<file path="config.mk">
export PLATFORM = asap7
export DESIGN_NAME = reglist_encoder
export DESIGN_NICKNAME = d
export VERILOG_FILES = /design/src/rtl/reglist_encoder_pkg.sv /design/src/rtl/reglist_encoder_priority_enc16.sv /design/src/rtl/reglist_encoder.sv
export SDC_FILE = /design/constraint.sdc
export NUM_CORES = 1
export LEC_CHECK = 0
export ABC_AREA = 1
export CORE_MARGIN = 1
export CORE_UTILIZATION = 64
export CORNER = TC
export DETAILED_ROUTE_END_ITERATION = 8
export DONT_BUFFER_PORTS = 1
export PLACE_DENSITY = 0.89
export SLEW_MARGIN = 10
export SYNTH_ARGS = -nofsm -noshare
export SYNTH_HDL_FRONTEND = slang
export SYNTH_HIERARCHICAL = 1
export SYNTH_MINIMUM_KEEP_SIZE = 0
export SYNTH_SLANG_ARGS = --single-unit
</file>
<file path="constraint.sdc">
# times in ps, capacitances in fF
create_clock -name clk -period 720 [get_ports clk]
set_input_delay 0 -clock clk [delete_from_list [all_inputs] [get_ports clk]]
set_output_delay 0 -clock clk [all_outputs]
set_load 3 [all_outputs]
</file>
<file path="src/rtl/reglist_encoder_pkg.sv">
// Shared types and helpers for the register-list encoder.
// State encoding, fixed widths and the list popcount.
package reglist_encoder_pkg;

  localparam int LIST_W = 16;
  localparam int IDX_W  = 4;
  localparam int CNT_W  = 5;

  typedef enum logic [1:0] {
    IDLE  = 2'b00,
    ISSUE = 2'b01,
    DONE  = 2'b10
  } state_t;

  function automatic logic [CNT_W-1:0] popcount16(
    input logic [LIST_W-1:0] v
  );
    logic [CNT_W-1:0] c;
    c = '0;
    for (int i = 0; i < LIST_W; i++) begin
      c = c + CNT_W'(v[i]);
    end
    return c;
  endfunction

endpackage

</file>
<file path="src/rtl/reglist_encoder_priority_enc16.sv">
// 16-to-4 priority encoder, lowest-first (dir=1) or highest-first.
// An empty mask encodes to index 0.
module priority_enc16
  import reglist_encoder_pkg::*;
(
  input  logic [LIST_W-1:0] mask,
  input  logic              dir,
  output logic [IDX_W-1:0]  index
);

  always_comb begin
    index = '0;
    if (dir) begin
      // scan downward so the lowest set bit wins
      for (int i = LIST_W - 1; i >= 0; i--) begin
        if (mask[i]) index = IDX_W'(i);
      end
    end else begin
      for (int i = 0; i < LIST_W; i++) begin
        if (mask[i]) index = IDX_W'(i);
      end
    end
  end

endmodule

</file>
<file path="src/rtl/reglist_encoder.sv">
// Sequential register-list encoder for load/store multiple.
// Emits set register numbers one per accepted next.
module reglist_encoder
  import reglist_encoder_pkg::*;
(
  input  logic              clk,
  input  logic              reset,
  input  logic              start,
  input  logic [LIST_W-1:0] list,
  input  logic              up,
  input  logic              next,
  output logic              valid,
  output logic [IDX_W-1:0]  R,
  output logic              last,
  output logic [CNT_W-1:0]  count,
  output logic [CNT_W-1:0]  remaining,
  output logic              busy,
  output logic              done
);

  state_t             state, state_n;
  logic [LIST_W-1:0]  mask, mask_n;
  logic               dir, dir_n;
  logic [CNT_W-1:0]   count_n, rem_n;
  logic [CNT_W-1:0]   pc;

  priority_enc16 u_enc (
    .mask  (mask),
    .dir   (dir),
    .index (R)
  );

  assign pc    = popcount16(list);
  assign valid = (state == ISSUE);
  assign last  = valid && (remaining == CNT_W'(1));
  assign busy  = (state != IDLE);
  assign done  = (state == DONE);

  always_ff @(posedge clk) begin
    if (reset) begin
      state     <= IDLE;
      mask      <= '0;
      dir       <= 1'b0;
      count     <= '0;
      remaining <= '0;
    end else begin
      state     <= state_n;
      mask      <= mask_n;
      dir       <= dir_n;
      count     <= count_n;
      remaining <= rem_n;
    end
  end

  always_comb begin
    state_n = state;
    mask_n  = mask;
    dir_n   = dir;
    count_n = count;
    rem_n   = remaining;
    unique case (state)
      IDLE: begin
        if (start) begin
          mask_n  = list;
          dir_n   = up;
          count_n = pc;
          rem_n   = pc;
          state_n = (list != '0) ? ISSUE : DONE;
        end
      end
      ISSUE: begin
        if (next) begin
          mask_n = mask & ~(LIST_W'(1) << R);
          rem_n  = remaining - CNT_W'(1);
          if (last) state_n = DONE;
        end
      end
      DONE: begin
        state_n = IDLE;
      end
      default: begin
        state_n = IDLE;
      end
    endcase
  end

endmodule

</file>
# After elaboration in Yosys (flattened, before gate mapping)
# Index checks and enable logic that the tools add are counted.
# classes
eq_ne,6
muxes,43
n_bitwise,2
shifts,1
reduce_logical,8
add_sub_neg,16
# op_table
op,n
two-way mux 4 bit,25
adder 5 x 1 -> 5 bit,11
two-way mux 16 bit,2
case mux 16 bit (2 select lines),1
bitwise AND 16 bit,1
NOT 16 bit,1
nonzero test 16 bit,1
"left shift 1 x 4 -> 16 bit, first input constant",1
two-way mux 2 bit,6
two-way mux 3 bit,4
two-way mux 5 bit,2
case mux 5 bit (2 select lines),1
AND reduction 3 bit,2
adder 4 x 1 -> 5 bit,1
"equality test 5 x 1 -> 1 bit, second input constant",1
"subtractor 5 x 1 -> 5 bit, second input constant",1
adder 3 x 1 -> 4 bit,1
"inequality test 2 bit, second input constant",2
case mux 2 bit (2 select lines),1
nonzero test 2 bit,2
adder 2 x 1 -> 3 bit,1
adder 1 x 1 -> 2 bit,1
"equality test 2 x 1 -> 1 bit, second input constant",1
"equality test 2 bit, second input constant",1
5 further kinds,5
# totals
reg_bits,29
in_bits,21
output_inout_bits,18

# Logic depth before layout (Yosys ltp)
# Gate-level depths: netlist of the first run.
# depth
depth_word,22
mapped_depth,16
mapped_depth_nobuf,16

# By module
# Netlist of the first run, hierarchy kept.
# by_module_without_submodules
module,seq_area_each_um2,cells_each,area_each_um2,instances
reglist_encoder,8.456,280,30.880,1
priority_enc16,0.000,58,5.424,1

# Least setup slack after synthesis of the first run
# OpenSTA, ideal clock, no wires.
# synth_timing
path_type,input -> register
start,input list[7]
end,register remaining[1]
path_buffers,0
t_arrival_ps,498.6
slack_ps,200.3
setup_ps,21.1
cell_stages,16
cell_sequence,INVx1 FAx1 INVx1 FAx1 INVx1 FAx1 INVx1 FAx1 NAND2x1 INVx1 FAx1 INVx1 NOR2x1 AO21x1 AO21x1 AOI21x1
# synth_via
elab_chain_cells,11
# synth_rtl
element,line_no,rtl
"start, declared",reglist_encoder.sv:9,"input logic [LIST_W-1:0] list,"
adder 5 x 1 -> 5 bit (9 in series),reglist_encoder_pkg.sv:21,c = c + CNT_W'(v[i]);
two-way mux 5 bit,reglist_encoder.sv:63,if (start) begin
case mux 5 bit (2 select lines),reglist_encoder.sv:61,unique case (state)
"end signal, assigned",reglist_encoder.sv:51,remaining <= rem_n;
"end, declared",reglist_encoder.sv:16,"output logic [CNT_W-1:0] remaining,"
# Every way passes these cells. The select of a mux whose other input is x is not followed.
# A chain may end at the register's enable or synchronous reset.

# Worst setup path after layout of the first run
# Same ends and word-level chain as after synthesis.

==> summary.txt, run 1 <==
Crit-path slowest cell = FAx1
M2 wire length = 248 µm
Synth area leader = DFFHQNx1
Clock Latency Late Sink = 50 ps
Area Overhead vs Synth = 15.3%
initial core utilization = 0.668
Ports = 39
CP Data Required Time = 755 ps
Area contributors post-synth = DFFHQNx1, AOI21x1, AO21x1
DRC errors left = 0
share of layout cells above drive strength 1 = 0.272
VDD IR max = 1.54 mV
final setup TNS = 0 ps
post-route minimum period = 531 ps
floorplan row count = 27
CP Capture Type = flip-flop
drt pass-1 iters = 4
dpl hpwl = 545 µm
setup bufs post-CTS = 0
Worst path max stage delay = 96 ps
post-route setup slack = 189 ps
Hold Vio Cnt, Final = 0
commonest non-fill, non-tap cell in the layout = INVx1
Die Ht = 9.53 µm
largest net degree at the start of global routing = 26
Post-Route WL = 781 µm
Cell Area, Synth = 36.3 µm²
post-synthesis cell count = 338
GP Congestion = 0.604
die width = 9.53 µm
Iteration-0 DRC Markers = 59
register area share after synthesis = 0.233
outcome = completed
Slew HR = 0.300
power density cells = 7440 nW/µm²
critical path type = primary input to flip-flop
M4 routed WL = 112 µm
maximum root-to-sink buffer count = 2
vias per inst = 6.81
Clk pin slew, worst setup/hold paths = 30 ps
Tightest Pin Transition = 224 ps
hold crit path type = primary input to flip-flop
number of synthesized register bits = 29
number of clock sinks = 29
vias = 3023
vias in the first global route = 2831
Cell Count, Final, Fillers Out = 444
leakage = 32.7 nW
Synth cell types = 32
arrival time of the worst setup path = 566 ps
Port Buffers = 0
WP buf/inv = 5
H-tree depth = 2
Congestion Overflow GR = 0
Inst Count DP = 381
max cap viols = 0
final max-slew violation count = 0
ANT cells = 0
Post-Synthesis Mean Instance Area = 0.107 µm²
CP Max Fanout = 6
cts bufs inserted = 5
first-pass GRT wire length = 1280 µm
core area = 54.3 µm²
post-layout util = 0.770
Reg2Reg Setup Slack = 333 ps
clock root buffer = BUFx2
clock tree from TritonCTS = done
die area = 90.8 µm²
skew final = 5.07 ps
final-report setup violation count = 0
critical path cell sequence = INVx1, FAx1, INVx1, FAx1, XNOR2x2, FAx1, INVx1, FAx1, INVx1, FAx1, INVx1, NOR2x1, AO21x1, AO21x1, AOI21x1
dpl ws = 153 ps
period utilization = 0.738
Syn Nets = 369
commonest non-fill, non-tap cells in the layout = INVx1, BUFx2, AO21x1, NAND2x1, AOI21x1
Routed Antenna Nets = 0
yosys warns = 33
WL/cell = 1.76 µm
Top Layer Used = M5
fmax = 1880 MHz
Nets = 420
unrepaired setup endpoints after global routing = false
M3 routed WL = 391 µm
Critical Path Start Type = primary input
Yosys top cell area share = 0.233
cell family with most CP delay = adder cells
GRT Overall Usage = 0.112
final cells by class:
class / count / area, µm²
clock buffers: 8 / 0.846
fillers: 245 / 12.5
inverters: 79 / 3.72
multi-input cells: 219 / 23.2
flip-flops and latches: 29 / 8.46
well taps: 54 / 1.57
repair buffers: 55 / 4.01
per-stage QoR:
stage                     total power (W)  hold slack [ps]  area [µm²]
after floorplan                  0.000250             10.0        36.3
after global placement           0.000259            -1.49        37.0
after detailed placement         0.000261            -1.13        37.0
after CTS                        0.000308            0.527        41.8
after global routing             0.000322            0.669        41.8
final                            0.000311            0.610        41.8
sequential cells by signal (all words and copies together), names as in the netlist:
name and count:
remaining 5, dir 1, count 5, state 2, mask 16
where the power goes:
group | switching [W] | total (W) | internal, W
Combinational | 0.000119 | 0.000200 | 0.0000802
Sequential | 0.0000107 | 0.0000746 | 0.0000640
Clock | 0.0000169 | 0.0000369 | 0.0000200
Total | 0.000147 | 0.000311 | 0.000164
synth_stat cells (all sizes together):
library cell and n:
INV 79, AO21 47, NAND2 39, AOI21 36
DFFHQN 29, NOR2 24, AND3 15, OA21 14
OAI21 12, BUF 11, FA 10, OR3 4
AND2 3, XOR2 3, NOR3 2, OR4 2
AND4 1, AND5 1, AO22 1, AO32 1
MAJ 1, NAND3 1, OA22 1, XNOR2 1
per-layer routing:
layer	up-vias	GRT usage
M7	-	0
M6	0	0
M5	0	0.0259
M4	34	0.0413
M3	252	0.236
M2	1584	0.237
M1	1153	-
kinds of logic after synthesis:
group | Yosys count | synth area share
compound gates | 112 | 0.318
simple gates | 92 | 0.245
buf+inv | 90 | 0.127
flops | 29 | 0.233
fa+ha+maj | 11 | 0.0598
xor+xnor | 4 | 0.0177
worst min-delay path: stages:
cell    delay [ps]
BUFx2           18
XOR2x2          29
OA21x2          23
what timing repair did:
action,4_1_cts,5_1_grt
endpoints found under the hold margin,29,0
gates resized for setup,0,0
hold buffers,55,0
worst paths after layout:
kind	depth (start not counted)	end	start
min reg2reg	1	remaining[0]	remaining[0]
max	15	remaining[1]	list[7]
min	3	count[0]	list[2]
max reg2reg	4	count[4]	state[0]
No activity file was read; power rests on OpenSTA's default activity.
==> run 2: changes to the inputs <==
==> constraint.sdc (replaced) <==
# times in ps, capacitances in fF
create_clock -name clk -period 540 [get_ports clk]
set_input_delay 0 -clock clk [delete_from_list [all_inputs] [get_ports clk]]
set_output_delay 0 -clock clk [all_outputs]
set_load 3 [all_outputs]
==> run 2 against run 1 <==
  * Hold slack lost 1.1 ps
  * Highest routed layer unchanged
  * Sequential share of layout area shrank 0.35 points
  * Wire length grew 1.8%
  * The run now ends with hold timing unresolved
  * Power grew 37%
==> summary.txt, run 2 (synthesized netlist as in run 1, its figures left out) <==
initial core utilization = 0.668 (unchanged)
share of layout cells above drive strength 1 = 0.288 (+0.0164)
max FFs per register = 16 (unchanged)
Area Overhead vs Synth = 17.3%
critical path cell sequence = BUFx2, INVx1, FAx1, INVx1, FAx1, INVx1, FAx1, INVx1, FAx1, NAND2x1, INVx1, FAx1, INVx1, NOR2x1, AO21x1, AO21x1, AOI21x1
Tightest Pin Transition = 160 ps (-64.4 ps)
hold crit path type = primary input to flip-flop
CP Max Fanout = 3 (-3)
cts bufs inserted = 5 (unchanged)
Slew HR = 0.501 (+0.201)
biggest regs = mask (16), count (5), remaining (5)
ANT cells = 0 (unchanged)
commonest non-fill, non-tap cells in the layout = INVx1, BUFx2, AO21x1, NAND2x1, AOI21x1
Biggest register = mask
Nets = 429 (+2.1%)
cell mode on critical path = INVx1
Critical Path Start Type = primary input
GRT Overall Usage = 0.111 (-0.000269)
largest net degree at the start of global routing = 26 (unchanged)
Clk pin slew, worst setup/hold paths = 30 ps (about the same)
first-pass GRT wire length = 1300 µm (+1.2%)
hold_ws = -0.500 ps (-1.11 ps)
Crit-path slowest cell = FAx1
H-tree depth = 2 (unchanged)
vias = 3102 (+2.6%)
Inst Count DP = 385 (+1.0%)
leakage = 33.5 nW (+2.4%)
maximum root-to-sink buffer count = 2 (unchanged)
failing checks = hold timing
M2 wire length = 249 µm (+0.40%)
arrival time of the worst setup path = 559 ps (-7 ps)
final max-slew violation count = 0 (unchanged)
max cap viols = 0 (unchanged)
Iteration-0 DRC Markers = 67 (+14%)
Clock Latency Late Sink = 52 ps (about the same)
CP Data Required Time = 577 ps (-178 ps)
cts repair resizes = 0 (unchanged)
dpl hpwl = 544 µm (-0.20%)
GP Congestion = 0.602 (-0.28%)
Port Buffers = 0 (unchanged)
fmax = 1920 MHz
power density cells = 9990 nW/µm² (+34%)
Routed Antenna Nets = 0 (unchanged)
skew final = 4.30 ps (-0.772 ps)
floorplan row count = 27 (unchanged)
vias per inst = 6.85 (+0.57%)
Worst path max stage delay = 79 ps (-17 ps)
die width = 9.53 µm (unchanged)
outcome = complete, but fails checks
M3 routed WL = 406 µm (+3.8%)
WL/cell = 1.75 µm (-0.23%)
VDD IR max = 2.62 mV (+70%)
Congestion Overflow GR = 0 (unchanged)
period utilization = 0.966
commonest non-fill, non-tap cell in the layout = INVx1
vias in the first global route = 2853 (+0.78%)
critical path type = primary input to flip-flop
Die Ht = 9.53 µm (unchanged)
die area = 90.8 µm² (unchanged)
CP Capture Type = flip-flop
clock root buffer = BUFx2
Hold Vio Cnt, Final = 1 (+1)
M4 routed WL = 106 µm (-5.4%)
final-report setup violation count = 0 (unchanged)
clock tree from TritonCTS = done
drt pass-1 iters = 4 (unchanged)
dpl ws = 7.60 ps (-145 ps)
core area = 54.3 µm² (unchanged)
Ports = 39 (unchanged)
post-route setup slack = 18.2 ps (-170 ps)
number of clock sinks = 29 (unchanged)
Post-Route WL = 795 µm (+1.8%)
DRC errors left = 0 (unchanged)
post-route minimum period = 522 ps
Cell Count, Final, Fillers Out = 453 (+2.0%)
## run 2: critical path: cells and delay by family
family | cells | cell delay [ps]
compound gates | 3 | 62
fa+ha+maj | 5 | 317
buf+inv | 7 | 134
simple gates | 2 | 43
## run 2: worst paths after layout
path	startpoint	end	slack, ps	cells past startpoint
max	list[9]	remaining[1]	18	17
min	reset	remaining[2]	-0.5	2
max reg2reg	state[0]	remaining[3]	152	8
min reg2reg	remaining[0]	remaining[0]	65	1
## run 2: area by class of cell
| type | count | area, µm² |
|---|---|---|
| clock buffer | 8 | 0.846 |
| fill | 216 | 11.8 |
| inverter | 79 | 3.72 |
| multi-input combinational | 219 | 23.2 |
| sequential | 29 | 8.46 |
| tap | 54 | 1.57 |
| timing repair buffer | 64 | 4.74 |
## run 2: timing repair
item	in CTS	in global routing
setup buffers	0	1
hold endpoints to repair	29	3
hold buffers	56	3
setup endpoints to repair	0	1
## run 2: power by group
group	switching, W	internal [W]	total [W]
logic	0.000163	0.000113	0.000275
registers	0.0000147	0.0000853	0.000100
clock network	0.0000234	0.0000266	0.0000500
## run 2: per-stage QoR
stage | hold WS, ps | util | total power (W) | cell area [µm²] | TNS [ps]
6_report | -0.500 | 0.784 | 0.000425 | 42.6 | 0
5_1_grt | 1.24 | 0.784 | 0.000439 | 42.6 | -6.21
4_1_cts | 0.127 | 0.778 | 0.000415 | 42.3 | 0
3_5_place_dp | -1.31 | 0.687 | 0.000352 | 37.3 | 0
3_3_place_gp | -2.11 | 0.687 | 0.000349 | 37.3 | 0
2_1_floorplan | 10.0 | - | 0.000334 | 36.3 | 0
## run 2: per-layer routing
layer,part of all wire,track usage,vias to the layer above
M5,0.043,0.0269,0
M6,0,0,0
M4,0.13,0.0372,38
M3,0.51,0.242,271
M7,0,0,-
M1,-,-,1171
M2,0.31,0.230,1622
